## src/rtl/mips_if_pkg.sv

```systemverilog
// Shared definitions for the instruction fetch stage.
//   - fetch_state_e : fetch FSM states (run, halted, fault)
//   - PC_W, INST_W  : program counter and instruction widths
//   - INST_NOP      : value held in IF/ID after reset
//   - DEFAULT_RESET_PC : default byte address fetched after reset
//   - is_aligned()  : word-alignment test on the low address bits
package mips_if_pkg;

  localparam int unsigned PC_W   = 32;
  localparam int unsigned INST_W = 32;

  localparam logic [INST_W-1:0] INST_NOP         = 32'h0000_0000;
  localparam logic [PC_W-1:0]   DEFAULT_RESET_PC = 32'h0000_0000;

  typedef enum logic [1:0] {
    StRun,
    StHalted,
    StFault
  } fetch_state_e;

  function automatic logic is_aligned(input logic [1:0] low_bits);
    return low_bits == 2'b00;
  endfunction

endpackage

```

## src/rtl/if_id_reg.sv

```systemverilog
// IF/ID pipeline register.
// Ports:
//   clk_i, rst_i : clock, synchronous active-high reset
//   load_i       : capture inst_i / pc_i and mark the entry valid
//   squash_i     : drop valid only; instruction and PCs are kept
//   inst_i, pc_i : fetched instruction and its byte address
//   valid_o, inst_o, pc_o, pc4_o : registered IF/ID contents
// With neither load_i nor squash_i asserted the register holds (stall).
module if_id_reg
  import mips_if_pkg::*;
#(
  parameter int unsigned DATA_W = INST_W
) (
  input  logic              clk_i,
  input  logic              rst_i,
  input  logic              load_i,
  input  logic              squash_i,
  input  logic [DATA_W-1:0] inst_i,
  input  logic [PC_W-1:0]   pc_i,
  output logic              valid_o,
  output logic [DATA_W-1:0] inst_o,
  output logic [PC_W-1:0]   pc_o,
  output logic [PC_W-1:0]   pc4_o
);

  logic              valid_q;
  logic [DATA_W-1:0] inst_q;
  logic [PC_W-1:0]   pc_q;
  logic [PC_W-1:0]   pc4_q;

  always_ff @(posedge clk_i) begin
    if (rst_i) begin
      valid_q <= 1'b0;
      inst_q  <= DATA_W'(INST_NOP);
      pc_q    <= '0;
      pc4_q   <= '0;
    end else if (squash_i) begin
      valid_q <= 1'b0;
    end else if (load_i) begin
      valid_q <= 1'b1;
      inst_q  <= inst_i;
      pc_q    <= pc_i;
      pc4_q   <= pc_i + PC_W'(4);
    end
  end

  assign valid_o = valid_q;
  assign inst_o  = inst_q;
  assign pc_o    = pc_q;
  assign pc4_o   = pc4_q;

endmodule

```

## src/rtl/inst_fetch.sv

```systemverilog
// Instruction fetch stage: owns the PC, addresses the combinational
// instruction ROM and loads the IF/ID register.
// Ports:
//   clk, rst (sync, active-high)
//   stall, redirect_valid/redirect_target, halt_req, resume : control in
//   rom_addr, rom_sel / rom_data : ROM word address, select, read data
//   if_id_valid, if_id_inst, if_id_pc, if_id_pc4 : IF/ID contents
//   halted, fault : current FSM state flags
//   fetch_count : count of valid IF/ID loads, only when INST_FETCH_PERF_EN
//                 is defined
module inst_fetch
  import mips_if_pkg::*;
#(
  parameter logic [PC_W-1:0] RESET_PC = DEFAULT_RESET_PC,
  parameter int unsigned     ADDR_W   = 10,
  parameter int unsigned     DATA_W   = INST_W
) (
  input  logic              clk,
  input  logic              rst,
  input  logic              stall,
  input  logic              redirect_valid,
  input  logic [31:0]       redirect_target,
  input  logic              halt_req,
  input  logic              resume,
  output logic [ADDR_W-1:0] rom_addr,
  output logic              rom_sel,
  input  logic [DATA_W-1:0] rom_data,
  output logic              if_id_valid,
  output logic [DATA_W-1:0] if_id_inst,
  output logic [31:0]       if_id_pc,
  output logic [31:0]       if_id_pc4,
  output logic              halted,
  output logic              fault
`ifdef INST_FETCH_PERF_EN
  ,
  output logic [31:0]       fetch_count
`endif
);

  fetch_state_e    state_q, state_d;
  logic [PC_W-1:0] pc_q, pc_d;
  logic            load, squash;
  logic            target_ok;

  assign target_ok = is_aligned(redirect_target[1:0]);

  always_comb begin
    state_d = state_q;
    pc_d    = pc_q;
    load    = 1'b0;
    squash  = 1'b0;
    unique case (state_q)
      StRun: begin
        if (redirect_valid) begin
          // Squash the wrong-path fetch even when stalled.
          squash = 1'b1;
          if (target_ok) pc_d = redirect_target;
          else           state_d = StFault;
        end else if (halt_req) begin
          squash  = 1'b1;
          state_d = StHalted;
        end else if (!stall) begin
          load = 1'b1;
          pc_d = pc_q + PC_W'(4);
        end
      end
      StHalted: begin
        squash = 1'b1;
        if (redirect_valid && !target_ok) begin
          state_d = StFault;
        end else begin
          if (redirect_valid) pc_d = redirect_target;
          if (resume)         state_d = StRun;
        end
      end
      StFault: begin
        squash = 1'b1;
      end
      default: begin
        squash  = 1'b1;
        state_d = StFault;
      end
    endcase
  end

  always_ff @(posedge clk) begin
    if (rst) begin
      state_q <= StRun;
      pc_q    <= RESET_PC;
    end else begin
      state_q <= state_d;
      pc_q    <= pc_d;
    end
  end

  assign rom_sel  = (state_q == StRun) && !stall;
  // ROM aliases every 2**(ADDR_W+2) bytes; no range check.
  assign rom_addr = pc_q[ADDR_W+1:2];
  assign halted   = (state_q == StHalted);
  assign fault    = (state_q == StFault);

  if_id_reg #(
    .DATA_W (DATA_W)
  ) u_if_id_reg (
    .clk_i    (clk),
    .rst_i    (rst),
    .load_i   (load),
    .squash_i (squash),
    .inst_i   (rom_data),
    .pc_i     (pc_q),
    .valid_o  (if_id_valid),
    .inst_o   (if_id_inst),
    .pc_o     (if_id_pc),
    .pc4_o    (if_id_pc4)
  );

`ifdef INST_FETCH_PERF_EN
  logic [31:0] fetch_count_q;

  always_ff @(posedge clk) begin
    if (rst)       fetch_count_q <= '0;
    else if (load) fetch_count_q <= fetch_count_q + 32'd1;
  end

  assign fetch_count = fetch_count_q;
`endif

endmodule
```

## config.mk

```make
export PLATFORM = ihp-sg13g2
export DESIGN_NAME = inst_fetch
export DESIGN_NICKNAME = d
export VERILOG_FILES = /design/src/rtl/mips_if_pkg.sv /design/src/rtl/if_id_reg.sv /design/src/rtl/inst_fetch.sv
export SDC_FILE = /design/constraint.sdc
export NUM_CORES = 1
export LEC_CHECK = 0
export BUFFER_PORTS_ARGS = -buffer_cell sg13g2_buf_4
export CORE_MARGIN = 24
export CORE_UTILIZATION = 54
export CTS_CLUSTER_SIZE = 6
export DETAILED_ROUTE_END_ITERATION = 8
export GPL_TIMING_DRIVEN = 0
export PLACE_DENSITY = 0.83
export SYNTH_ARGS = -nofsm -noshare
export SYNTH_HDL_FRONTEND = slang
export SYNTH_SLANG_ARGS = --single-unit
```

## constraint.sdc

```tcl
create_clock -name clk -period 1.8 [get_ports clk]
set_input_delay 0.18 -clock clk [delete_from_list [all_inputs] [get_ports clk]]
set_output_delay 0.18 -clock clk [all_outputs]
set_load 0.05 [all_outputs]
```

==> impl_metrics.xml, run 1 <==
<?xml version="1.0" encoding="UTF-8"?>
<metrics>
  <group name="floorplanning">
    <metric name="num_io_pins" unit="">180</metric>
    <metric name="std_cell_rows" unit="">40</metric>
    <metric name="tapCellCount" unit="">0</metric>
    <metric name="dieWidth" unit="µm">202</metric>
    <metric name="initial_utilization" unit="%">55.3</metric>
    <metric name="placeableCoreArea" unit="µm²">23300</metric>
    <metric name="full_die_area" unit="µm²">41000</metric>
    <metric name="fp.dieH" unit="µm">202</metric>
  </group>
  <group name="synthesis">
    <metric name="synth_seq_area_share" unit="%">49.0</metric>
    <metric name="syn_avg_cell_area" unit="µm²">16.1</metric>
    <metric name="syn_area" unit="µm²">12900</metric>
    <metric name="ys_seq_elements" unit="">129</metric>
    <metric name="synthDistinctLibCells" unit="">37</metric>
    <metric name="yosysWarnings" unit="">1</metric>
    <metric name="syn-instance-count" unit="">802</metric>
  </group>
  <group name="hold_path">
    <metric name="min-delay-start" unit="">rom_data[28]</metric>
    <metric name="min-delay-path-class" unit="">in -&gt; reg</metric>
    <metric name="holdPathStages" unit="">3</metric>
    <metric name="worst_hold_path.endpoint" unit="">u_if_id_reg.inst_o[28]$_SDFFE_PP0P_</metric>
  </group>
  <group name="placed_design">
    <metric name="place_congestion" unit="">0.532</metric>
    <metric name="place_inst" unit="">1167</metric>
    <metric name="dp_hpwl" unit="µm">26900</metric>
    <metric name="placement.io_buffers" unit="">178</metric>
  </group>
  <group name="finish">
    <metric name="post_route_cells_drive_above_1_share" unit="%">25.1</metric>
    <metric name="final_core_util" unit="%">81.4</metric>
    <metric name="antenna-diode-count" unit="">0</metric>
    <metric name="design.final.nets" unit="">1325</metric>
    <metric name="synthToLayoutAreaGrowth" unit="%">47.1</metric>
    <metric name="final_common_cell" unit="">sg13g2_buf_4</metric>
    <metric name="layout.cells.most_common_list" unit="">sg13g2_buf_4 (193), sg13g2_nand2_1 (163), sg13g2_dfrbpq_1 (129), sg13g2_tiehi (129), sg13g2_a21oi_1 (121)</metric>
    <metric name="final-instance-count-excl-fill" unit="">1254</metric>
  </group>
  <group name="clock_tree">
    <metric name="insertion_delay" unit="ps">380</metric>
    <metric name="clk_root_buffer_cell" unit="">sg13g2_buf_8</metric>
    <metric name="h-tree-depth" unit="">5</metric>
    <metric name="tritoncts" unit="">done</metric>
    <metric name="cts-buffers-inserted" unit="">49</metric>
    <metric name="number_of_clock_sinks" unit="">129</metric>
    <metric name="cts.reportedPaths.clkPinSlew" unit="ps">20</metric>
    <metric name="ctsLongestPathBuffers" unit="">3</metric>
  </group>
  <group name="route">
    <metric name="metal4WireLength" unit="µm">2250</metric>
    <metric name="route.final.wire_length" unit="µm">36000</metric>
    <metric name="metal3RoutedLength" unit="µm">14900</metric>
    <metric name="routed_wire_length_per_instance" unit="µm">28.7</metric>
    <metric name="metal2Wirelength" unit="µm">18900</metric>
    <metric name="routed_via_density" unit="">5.83</metric>
    <metric name="topRoutingLayerUsed" unit="">Metal5</metric>
    <metric name="drtIter0Drc" unit="">477</metric>
    <metric name="detail_route.first_pass.iterations" unit="">5</metric>
    <metric name="drc" unit="">0</metric>
    <metric name="route.vias.total" unit="">7311</metric>
    <metric name="final_antenna_net_count" unit="">0</metric>
  </group>
  <group name="sta">
    <metric name="max-slew-margin-rel" unit="%">83.7</metric>
    <metric name="worst-slew-pin-transition" unit="ps">408</metric>
    <metric name="finalCritPeriodShare" unit="%">97.6</metric>
    <metric name="timing.final.max_slew_violations" unit="">0</metric>
    <metric name="hold_violations" unit="">0</metric>
    <metric name="fmax" unit="GHz">0.569</metric>
    <metric name="final.setup.tns" unit="ps">0</metric>
    <metric name="finalCriticalPeriod" unit="ps">1760</metric>
    <metric name="minimum_hold_slack" unit="ps">16.5</metric>
    <metric name="fanout_violations" unit="">1</metric>
    <metric name="setup_violations" unit="">0</metric>
    <metric name="timing.clock.skew" unit="ps">15.5</metric>
  </group>
  <group name="run_status">
    <metric name="violations" unit="">max-fanout violations</metric>
    <metric name="run_status" unit="">complete, but fails checks</metric>
  </group>
  <group name="worst_setup_path">
    <metric name="setup.worst_path.class" unit="">reg -&gt; reg</metric>
    <metric name="reg2reg_to" unit="">u_if_id_reg.pc_o[15]$_SDFFE_PP0P_</metric>
    <metric name="timing.reg2reg.worst_path_depth" unit="">11</metric>
    <metric name="crit-reg2reg-launch" unit="">state_q[1]$_SDFFE_PP0P_</metric>
    <metric name="timing.critical_path.fanout_max" unit="">8</metric>
    <metric name="critPathArrivalTime" unit="ps">2010</metric>
    <metric name="cp.required" unit="ps">2050</metric>
    <metric name="critPathCaptureType" unit="">flip-flop</metric>
    <metric name="critical_path_startpoint_category" unit="">flip-flop</metric>
    <metric name="setup.reg_to_reg.worst_slack" unit="ps">40</metric>
  </group>
  <group name="grt">
    <metric name="grt_antenna_before_repair" unit="">0</metric>
    <metric name="grt_max_degree" unit="">17</metric>
    <metric name="grtUsageTotal" unit="%">11.6</metric>
    <metric name="grt_pass1_vias" unit="">7214</metric>
    <metric name="grt_remaining_overflow" unit="">0</metric>
    <metric name="grt_first_pass_wirelength" unit="µm">53900</metric>
  </group>
  <group name="power">
    <metric name="ir_drop" unit="V">0.0107</metric>
    <metric name="leakage" unit="nW">451</metric>
    <metric name="pwr_density_cell" unit="nW/µm²">450</metric>
  </group>
  <group name="job">
    <metric name="maxCapViolations" unit="">0</metric>
  </group>
</metrics>
registers in the layout, indices dropped and copies added (netlist names):
name / cells
u_if_id_reg.valid_o: 1
pc_q: 32
u_if_id_reg.pc_o: 30
u_if_id_reg.pc4_o: 32
state_q: 2
u_if_id_reg.inst_o: 32
metal layers:
metal   global-route usage [%]  up-vias
Metal5                       0        -
Metal4                   0.532        2
Metal3                    17.1      304
Metal2                    30.1     3417
Metal1                       -     3588
critical path: stages (launching register included):
cell and delay, ps:
sg13g2_dfrbpq_1 160, sg13g2_buf_4 70, sg13g2_buf_1 150, sg13g2_nor4_2 210, sg13g2_nor2b_2 170, sg13g2_buf_8 100, sg13g2_buf_8 70, sg13g2_buf_2 150
sg13g2_buf_4 140, sg13g2_buf_1 180, sg13g2_nand2_1 150, sg13g2_a21oi_1 80
worst max-delay path by stage:
stage,start,end,slack [ps],cells past startpoint
detailed placement,state_q[1]$_SDFFE_PP0P_,u_if_id_reg.pc_o[16]$_SDFFE_PP0P_,-160,11
global route,state_q[1]$_SDFFE_PP0P_,pc_q[11]$_SDFFE_PP0P_,-7,10
CTS,state_q[1]$_SDFFE_PP0P_,u_if_id_reg.pc4_o[5]$_SDFFE_PP0P_,20,11
global placement,redirect_target[1],pc_q[8]$_SDFFE_PP0P_,250,7
floorplan,pc_q[5]$_SDFFE_PP0P_,pc_q[13]$_SDFFE_PP0P_,540,8
finish,state_q[1]$_SDFFE_PP0P_,u_if_id_reg.pc_o[15]$_SDFFE_PP0P_,40,11
through the flow:
| step | worst slack, ps | instance area (µm²) | power (mW) |
|---|---|---|---|
| 2_1_floorplan | 540 | 13800 | 4.46 |
| 3_3_place_gp | 252 | 16400 | 4.72 |
| 3_5_place_dp | -157 | 16800 | 4.76 |
| 4_1_cts | 21.3 | 18900 | 8.49 |
| 5_1_grt | -6.63 | 19000 | 8.74 |
| 6_report | 42.5 | 19000 | 8.53 |
logic make-up (layout without fill, tap and decap cells):
| family | Yosys count | in the layout | synth area share [%] |
|---|---|---|---|
| xor gates and xnor gates | 25 | 25 | 2.82 |
| other | 1 | 129 | 0.0563 |
| muxes | 16 | 16 | 2.25 |
| buffers and inverters | 112 | 436 | 9.87 |
| AOI/OAI and AO/OA | 186 | 186 | 13.6 |
| and+or+nand+nor | 333 | 333 | 22.3 |
| DFF | 129 | 129 | 49.0 |
Yosys cell counts:
| master | n | area [µm²] |
|---|---|---|
| sg13g2_a21o_1 | 5 | 63.5 |
| sg13g2_a21oi_1 | 121 | 1100 |
| sg13g2_a21oi_2 | 3 | 43.5 |
| sg13g2_a221oi_1 | 4 | 58.1 |
| sg13g2_a22oi_1 | 7 | 75.9 |
| sg13g2_and2_1 | 17 | 154 |
| sg13g2_and3_1 | 2 | 25.4 |
| sg13g2_and4_1 | 9 | 131 |
| sg13g2_buf_1 | 40 | 290 |
| sg13g2_buf_2 | 19 | 172 |
| sg13g2_buf_4 | 15 | 218 |
| sg13g2_buf_8 | 21 | 495 |
| sg13g2_dfrbpq_1 | 129 | 6320 |
| sg13g2_inv_1 | 15 | 81.6 |
| sg13g2_inv_2 | 2 | 14.5 |
| sg13g2_mux2_1 | 16 | 290 |
| sg13g2_nand2_1 | 163 | 1180 |
| sg13g2_nand2_2 | 1 | 10.9 |
| sg13g2_nand2b_1 | 14 | 127 |
| sg13g2_nand3_1 | 16 | 145 |
| sg13g2_nand3b_1 | 4 | 50.8 |
| sg13g2_nand4_1 | 16 | 174 |
| sg13g2_nor2_1 | 33 | 240 |
| sg13g2_nor2_2 | 2 | 21.8 |
| sg13g2_nor2b_1 | 2 | 18.1 |
| sg13g2_nor3_1 | 29 | 263 |
| sg13g2_nor3_2 | 2 | 32.7 |
| sg13g2_nor4_1 | 13 | 142 |
| sg13g2_nor4_2 | 4 | 87.1 |
| sg13g2_o21ai_1 | 46 | 417 |
| sg13g2_or2_1 | 2 | 18.1 |
| sg13g2_or3_1 | 2 | 25.4 |
| sg13g2_or3_2 | 1 | 14.5 |
| sg13g2_or4_2 | 1 | 16.3 |
| sg13g2_tiehi | 1 | 7.26 |
| sg13g2_xnor2_1 | 19 | 276 |
| sg13g2_xor2_1 | 6 | 87.1 |
final cells by class:
| class | count | area (µm²) |
|---|---|---|
| fill | 896 | 4340 |
| multi-input combinational | 560 | 5300 |
| clock inverter | 1 | 5.44 |
| sequential | 129 | 6320 |
| tie | 129 | 936 |
| clock buffer | 49 | 1500 |
| inverter | 17 | 96.2 |
| timing repair buffer | 274 | 3620 |
| buffer | 95 | 1180 |
repair_timing:
action,in CTS,in global routing
cloned,0,0
pin swaps,1,0
hold buffers,31,3
endpoints found under the setup margin,76,70
setup buffers,2,1
gates resized for setup,3,14
endpoints found under the hold margin,31,3
power by group:
part           internal (mW)  switching (mW)
Clock                   2.63            1.09
Sequential              4.00          0.0343
Combinational          0.333           0.439
Power figures use the tool's default switching activity.
==> inputs of run 2 (changes only) <==
clock period = 1.92 ns   (was 1.8 ns; I/O delays follow)
==> run 2 against run 1 <==
Flip-flop and latch count unchanged. Sequential share of layout area up 0.19 points. The flow still finishes with violations (max-fanout violations). Clock power down 6.5%. Largest cell class unchanged. Register-to-register slack better by 40 ps. Critical path type unchanged. Utilization down 0.46 points. Clock skew down 9.4 ps.
==> impl_metrics.xml, run 2 (synthesized netlist as in run 1, its figures left out) <==
<?xml version="1.0" encoding="UTF-8"?>
<metrics>
  <group name="worst_setup_path">
    <metric name="cp_common_cell" unit="">sg13g2_buf_1</metric>
    <metric name="setup.reg_to_reg.worst_slack" unit="ps">80</metric>
    <metric name="cpPeakStageDelay" unit="ps">230</metric>
    <metric name="critPathArrivalTime" unit="ps">2080</metric>
    <metric name="critical_path.slowest_cell" unit="">sg13g2_buf_1</metric>
    <metric name="timing.critical_path.max_delay_family" unit="">buffers and inverters</metric>
    <metric name="path_buf_inv" unit="">6</metric>
    <metric name="timing.critical_path.fanout_max" unit="">8</metric>
    <metric name="critPathCaptureType" unit="">flip-flop</metric>
    <metric name="setup.worst_path.class" unit="">reg -&gt; reg</metric>
    <metric name="cp.required" unit="ps">2160</metric>
    <metric name="critical_path_startpoint_category" unit="">flip-flop</metric>
    <metric name="critical_path.cell_chain" unit="">buf_4 -&gt; buf_1 -&gt; nand2b_1 -&gt; inv_2 -&gt; buf_1 -&gt; nor2_2 -&gt; buf_2 -&gt; buf_1 -&gt; nand2_1 -&gt; mux2_1 -&gt; a21oi_2</metric>
  </group>
  <group name="power">
    <metric name="pwr_density_cell" unit="nW/µm²">423</metric>
    <metric name="leakage" unit="nW">452</metric>
    <metric name="design_power_total" unit="mW">7.97</metric>
    <metric name="ir_drop" unit="V">0.00423</metric>
  </group>
  <group name="grt">
    <metric name="grt_pass1_vias" unit="">7189</metric>
    <metric name="grtUsageTotal" unit="%">11.5</metric>
    <metric name="grt_first_pass_wirelength" unit="µm">53400</metric>
    <metric name="grt_remaining_overflow" unit="">0</metric>
    <metric name="grt_antenna_before_repair" unit="">0</metric>
    <metric name="grt_max_degree" unit="">17</metric>
  </group>
  <group name="sta">
    <metric name="fanout_violations" unit="">1</metric>
    <metric name="final.setup.tns" unit="ps">0</metric>
    <metric name="timing.clock.skew" unit="ps">6.18</metric>
    <metric name="finalCritPeriodShare" unit="%">95.8</metric>
    <metric name="fmax" unit="GHz">0.544</metric>
    <metric name="setup_violations" unit="">0</metric>
    <metric name="timing.final.max_slew_violations" unit="">0</metric>
    <metric name="max-slew-margin-rel" unit="%">84.8</metric>
    <metric name="worst-slew-pin-transition" unit="ps">381</metric>
    <metric name="finalCriticalPeriod" unit="ps">1840</metric>
    <metric name="hold_violations" unit="">0</metric>
  </group>
  <group name="floorplanning">
    <metric name="dieWidth" unit="µm">202</metric>
    <metric name="std_cell_rows" unit="">40</metric>
    <metric name="fp.dieH" unit="µm">202</metric>
    <metric name="tapCellCount" unit="">0</metric>
    <metric name="full_die_area" unit="µm²">41000</metric>
    <metric name="initial_utilization" unit="%">55.3</metric>
    <metric name="placeableCoreArea" unit="µm²">23300</metric>
    <metric name="num_io_pins" unit="">180</metric>
  </group>
  <group name="route">
    <metric name="final_antenna_net_count" unit="">0</metric>
    <metric name="routed_wire_length_per_instance" unit="µm">28.6</metric>
    <metric name="route.vias.total" unit="">7246</metric>
    <metric name="route.final.wire_length" unit="µm">35700</metric>
    <metric name="drc" unit="">0</metric>
    <metric name="drtIter0Drc" unit="">472</metric>
    <metric name="routed_via_density" unit="">5.80</metric>
    <metric name="detail_route.first_pass.iterations" unit="">5</metric>
  </group>
  <group name="finish">
    <metric name="final_core_util" unit="%">80.9</metric>
    <metric name="design.final.nets" unit="">1320</metric>
    <metric name="final-instance-count-excl-fill" unit="">1249</metric>
    <metric name="layout.cells.most_common_list" unit="">sg13g2_buf_4 (193), sg13g2_nand2_1 (163), sg13g2_dfrbpq_1 (129), sg13g2_tiehi (129), sg13g2_a21oi_1 (121)</metric>
    <metric name="synthToLayoutAreaGrowth" unit="%">46.3</metric>
    <metric name="final_common_cell" unit="">sg13g2_buf_4</metric>
    <metric name="antenna-diode-count" unit="">0</metric>
    <metric name="post_route_cells_drive_above_1_share" unit="%">24.2</metric>
    <metric name="fill_cell_count" unit="">915</metric>
  </group>
  <group name="placed_design">
    <metric name="dp_hpwl" unit="µm">26900</metric>
    <metric name="placement.io_buffers" unit="">178</metric>
    <metric name="place_congestion" unit="">0.532</metric>
    <metric name="place_inst" unit="">1167</metric>
  </group>
  <group name="clock_tree">
    <metric name="h-tree-depth" unit="">5</metric>
    <metric name="cts.reportedPaths.clkPinSlew" unit="ps">20</metric>
    <metric name="ctsLongestPathBuffers" unit="">3</metric>
    <metric name="number_of_clock_sinks" unit="">129</metric>
    <metric name="cts-buffers-inserted" unit="">49</metric>
    <metric name="clk_root_buffer_cell" unit="">sg13g2_buf_8</metric>
    <metric name="tritoncts" unit="">done</metric>
    <metric name="insertion_delay" unit="ps">370</metric>
  </group>
  <group name="job">
    <metric name="maxCapViolations" unit="">0</metric>
  </group>
  <group name="run_status">
    <metric name="violations" unit="">max-fanout violations</metric>
    <metric name="run_status" unit="">complete, but fails checks</metric>
  </group>
  <group name="hold_path">
    <metric name="min-delay-path-class" unit="">in -&gt; reg</metric>
  </group>
</metrics>
## run 2: changes by cell type in the layout (fill, tap and decap cells not counted), sizes merged
cell | previous run | this run
dlygate4sd3 | 34 | 29
## run 2: timing repair
| item | CTS | global route |
|---|---|---|
| gates cloned | 0 | 0 |
| setup buffers | 0 | 3 |
| hold endpoints to repair | 29 | 0 |
| hold buffers | 29 | 0 |
| pin swaps | 0 | 1 |
| endpoints found under the setup margin | 19 | 49 |
| resized for setup | 2 | 2 |
## run 2: metrics by stage
stage | hold slack [ps] | setup WS, ps | cell area [µm²]
final | 31.8 | 80.5 | 18800
after global routing | 8.84 | -11.8 | 18800
after CTS | 0.522 | 42.2 | 18800
after detailed placement | 266 | -36.6 | 16800
after global placement | 264 | 360 | 16400
after floorplan | 255 | 660 | 13800
## run 2: cell type report
cell class / instances / area (µm²) / area share [%]
Clock inverter: 1 / 5.44 / 0.0289
Buffer: 95 / 1180 / 6.24
Tie cell: 129 / 936 / 4.97
Clock buffer: 49 / 1500 / 7.98
Inverter: 17 / 96.2 / 0.510
Sequential cell: 129 / 6320 / 33.5
Multi-Input combinational cell: 560 / 5300 / 28.1
Timing Repair Buffer: 269 / 3510 / 18.6
## run 2: path summary, 6_finish.rpt
path / depth (start not counted) / from / endpoint
max: 11 / state_q[1]$_SDFFE_PP0P_ / pc_q[28]$_SDFFE_PP0P_
min reg2reg: 1 / pc_q[1]$_SDFFE_PP0P_ / pc_q[1]$_SDFFE_PP0P_
min: 3 / rom_data[28] / u_if_id_reg.inst_o[28]$_SDFFE_PP0P_
max reg2reg: 11 / state_q[1]$_SDFFE_PP0P_ / pc_q[28]$_SDFFE_PP0P_
## run 2: worst reg2reg max path: stages (launching register included)
cell,delay [ps]
sg13g2_dfrbpq_1,170
sg13g2_buf_4,80
sg13g2_buf_1,170
sg13g2_nand2b_1,180
sg13g2_inv_2,70
sg13g2_buf_1,190
sg13g2_nor2_2,170
sg13g2_buf_2,140
sg13g2_buf_1,230
sg13g2_nand2_1,100
sg13g2_mux2_1,140
sg13g2_a21oi_2,70
## run 2: power by group
part	switching (mW)	internal, mW
combinational	0.407	0.305
clock	1.02	2.47
sequential	0.0323	3.75
total	1.45	6.52
## run 2: routing by layer
metal	part of all wire [%]	GRT usage, %	routed length [µm]
Metal3	42	17.1	14900
Metal4	5.4	0.596	1920
Metal5	0.22	0	79
Metal2	53	29.5	18800
==> inputs of run 3 (changes only) <==
clock period = 1.9 ns   (was 1.92 ns; I/O delays follow)
==> run 3 against run 2 <==
The flow still finishes with violations (max-fanout violations). Global-route usage is essentially flat. Critical path depth is the same. Power grew 1.0%. Via count grew 0.17%. Sequential power grew 1%. Final area grew 0.19%. Die area is the same. Utilization grew 0.16 points. Count of clock-buffer cells in the layout is the same. Fmax grew 1.8%. Worst hold slack gained 0.57 ps. Wire length is essentially flat. Critical path type unchanged. Highest routed layer unchanged.
==> impl_metrics.xml, run 3 (synthesized netlist as in run 1, its figures left out) <==
<?xml version="1.0" encoding="UTF-8"?>
<metrics>
  <group name="worst_setup_path">
    <metric name="cp.required" unit="ps">2130</metric>
    <metric name="setup.reg_to_reg.worst_slack" unit="ps">90</metric>
    <metric name="timing.critical_path.fanout_max" unit="">8</metric>
    <metric name="timing.reg2reg.worst_path_depth" unit="">11</metric>
    <metric name="critPathArrivalTime" unit="ps">2040</metric>
    <metric name="critical_path_startpoint_category" unit="">flip-flop</metric>
    <metric name="crit-reg2reg-launch" unit="">state_q[1]$_SDFFE_PP0P_</metric>
    <metric name="critPathCaptureType" unit="">flip-flop</metric>
    <metric name="setup.worst_path.class" unit="">reg -&gt; reg</metric>
    <metric name="critical_path.cell_chain" unit="">buf_4 -&gt; buf_1 -&gt; nand2b_1 -&gt; inv_2 -&gt; buf_1 -&gt; nor2_2 -&gt; buf_8 -&gt; buf_1 -&gt; and2_1 -&gt; o21ai_1 -&gt; a21oi_1</metric>
    <metric name="cp_common_cell" unit="">sg13g2_buf_1</metric>
    <metric name="critical_path.slowest_cell" unit="">sg13g2_buf_1</metric>
    <metric name="reg2reg_to" unit="">pc_q[9]$_SDFFE_PP0P_</metric>
    <metric name="cpPeakStageDelay" unit="ps">230</metric>
  </group>
  <group name="finish">
    <metric name="final-instance-count-excl-fill" unit="">1251</metric>
    <metric name="design.final.nets" unit="">1322</metric>
    <metric name="antenna-diode-count" unit="">0</metric>
    <metric name="layout.cells.most_common_list" unit="">sg13g2_buf_4 (193), sg13g2_nand2_1 (163), sg13g2_dfrbpq_1 (129), sg13g2_tiehi (129), sg13g2_a21oi_1 (121)</metric>
    <metric name="final_common_cell" unit="">sg13g2_buf_4</metric>
    <metric name="synthToLayoutAreaGrowth" unit="%">46.5</metric>
    <metric name="post_route_cells_drive_above_1_share" unit="%">24.3</metric>
    <metric name="final_cell_area" unit="µm²">18900</metric>
  </group>
  <group name="sta">
    <metric name="timing.final.ws_setup" unit="ps">93.5</metric>
    <metric name="finalCriticalPeriod" unit="ps">1810</metric>
    <metric name="setup_violations" unit="">0</metric>
    <metric name="hold_violations" unit="">0</metric>
    <metric name="worst-slew-pin-transition" unit="ps">417</metric>
    <metric name="fanout_violations" unit="">1</metric>
    <metric name="max-slew-margin-rel" unit="%">83.4</metric>
    <metric name="finalCritPeriodShare" unit="%">95.1</metric>
    <metric name="minimum_hold_slack" unit="ps">32.4</metric>
    <metric name="timing.final.max_slew_violations" unit="">0</metric>
    <metric name="timing.clock.skew" unit="ps">4.25</metric>
    <metric name="fmax" unit="GHz">0.554</metric>
  </group>
  <group name="clock_tree">
    <metric name="cts-buffers-inserted" unit="">49</metric>
    <metric name="number_of_clock_sinks" unit="">129</metric>
    <metric name="h-tree-depth" unit="">5</metric>
    <metric name="cts.reportedPaths.clkPinSlew" unit="ps">20</metric>
    <metric name="clk_root_buffer_cell" unit="">sg13g2_buf_8</metric>
    <metric name="tritoncts" unit="">done</metric>
    <metric name="ctsLongestPathBuffers" unit="">3</metric>
    <metric name="insertion_delay" unit="ps">360</metric>
  </group>
  <group name="power">
    <metric name="leakage" unit="nW">449</metric>
    <metric name="pwr_density_cell" unit="nW/µm²">426</metric>
    <metric name="ir_drop" unit="V">0.00507</metric>
    <metric name="design_power_total" unit="mW">8.05</metric>
  </group>
  <group name="hold_path">
    <metric name="min-delay-start" unit="">rom_data[28]</metric>
    <metric name="min-delay-path-class" unit="">in -&gt; reg</metric>
    <metric name="worst_hold_path.endpoint" unit="">u_if_id_reg.inst_o[28]$_SDFFE_PP0P_</metric>
    <metric name="holdPathStages" unit="">3</metric>
  </group>
  <group name="grt">
    <metric name="grtUsageTotal" unit="%">11.5</metric>
    <metric name="grt_first_pass_wirelength" unit="µm">53600</metric>
    <metric name="grt_max_degree" unit="">17</metric>
    <metric name="grt_antenna_before_repair" unit="">0</metric>
    <metric name="grt_pass1_vias" unit="">7184</metric>
    <metric name="grt_remaining_overflow" unit="">0</metric>
  </group>
  <group name="floorplanning">
    <metric name="full_die_area" unit="µm²">41000</metric>
    <metric name="num_io_pins" unit="">180</metric>
    <metric name="tapCellCount" unit="">0</metric>
    <metric name="fp.dieH" unit="µm">202</metric>
    <metric name="dieWidth" unit="µm">202</metric>
    <metric name="initial_utilization" unit="%">55.3</metric>
    <metric name="placeableCoreArea" unit="µm²">23300</metric>
    <metric name="std_cell_rows" unit="">40</metric>
  </group>
  <group name="placed_design">
    <metric name="dpl-instance-area" unit="µm²">16800</metric>
    <metric name="place_inst" unit="">1167</metric>
    <metric name="place_congestion" unit="">0.532</metric>
    <metric name="detailedPlace.worstSlack" unit="ps">-56.6</metric>
    <metric name="dp_hpwl" unit="µm">26900</metric>
    <metric name="placement.io_buffers" unit="">178</metric>
  </group>
  <group name="route">
    <metric name="routed_via_density" unit="">5.80</metric>
    <metric name="detail_route.first_pass.iterations" unit="">4</metric>
    <metric name="route.vias.total" unit="">7258</metric>
    <metric name="routed_wire_length_per_instance" unit="µm">28.5</metric>
    <metric name="drtIter0Drc" unit="">470</metric>
    <metric name="drc" unit="">0</metric>
    <metric name="final_antenna_net_count" unit="">0</metric>
    <metric name="route.final.wire_length" unit="µm">35700</metric>
  </group>
  <group name="job">
    <metric name="maxCapViolations" unit="">0</metric>
  </group>
  <group name="run_status">
    <metric name="violations" unit="">max-fanout violations</metric>
    <metric name="run_status" unit="">complete, but fails checks</metric>
  </group>
</metrics>
-- run 3: through the flow --
stage	TNS [ps]	utilization, %
after global routing	-4.03	81.1
after floorplan	0	-
after detailed placement	-706	72.2
final	0	81.1
after CTS	0	80.8
after global placement	0	70.4
-- run 3: what timing repair did --
item                       CTS  global route
setup buffers                0             3
hold buffers                30             1
gates cloned                 0             0
pin swaps                    0             1
setup endpoints to repair   29            63
hold endpoints to repair    30             1
resized for setup            2             4
-- run 3: worst max path at each step --
stage	endpoint	slack, ps	start	cells after the start
floorplan	pc_q[13]$_SDFFE_PP0P_	640	pc_q[5]$_SDFFE_PP0P_	8
global placement	pc_q[8]$_SDFFE_PP0P_	340	redirect_target[1]	7
detailed placement	u_if_id_reg.pc_o[16]$_SDFFE_PP0P_	-60	state_q[1]$_SDFFE_PP0P_	11
CTS	pc_q[13]$_SDFFE_PP0P_	20	state_q[1]$_SDFFE_PP0P_	11
global route	pc_q[9]$_SDFFE_PP0P_	-4	state_q[1]$_SDFFE_PP0P_	11
finish	pc_q[9]$_SDFFE_PP0P_	90	state_q[1]$_SDFFE_PP0P_	11
-- run 3: cell type report --
cell class | instances | area [µm²]
buffer | 95 | 1180
sequential | 129 | 6320
timing repair buffer | 271 | 3550
fill | 919 | 4410
tie | 129 | 936
clock buffer | 49 | 1500
multi-input combinational | 560 | 5300
clock inverter | 1 | 5.44
inverter | 17 | 96.2
-- run 3: routing by layer --
layer | share of wire, % | wire length [µm] | GRT usage [%] | vias to the layer above
Metal5 | 0.38 | 136 | 0 | -
Metal4 | 5.4 | 1910 | 0.447 | 13
Metal3 | 42 | 14900 | 17.2 | 294
Metal2 | 52 | 18700 | 29.8 | 3366
Metal1 | - | - | - | 3585
-- run 3: critical path, delay by kind of cell, from the launching register on --
kind	cells	cell delay, ps
buffers and inverters	6	850
AO/OA/AOI/OAI	2	160
flip-flops	1	170
AND/OR/NAND/NOR	3	500
-- run 3: report_power, final --
part	internal (mW)	switching, mW	total [mW]
combinational	0.310	0.411	0.722
clock	2.49	1.02	3.51
sequential	3.79	0.0329	3.82
total	6.59	1.46	8.05
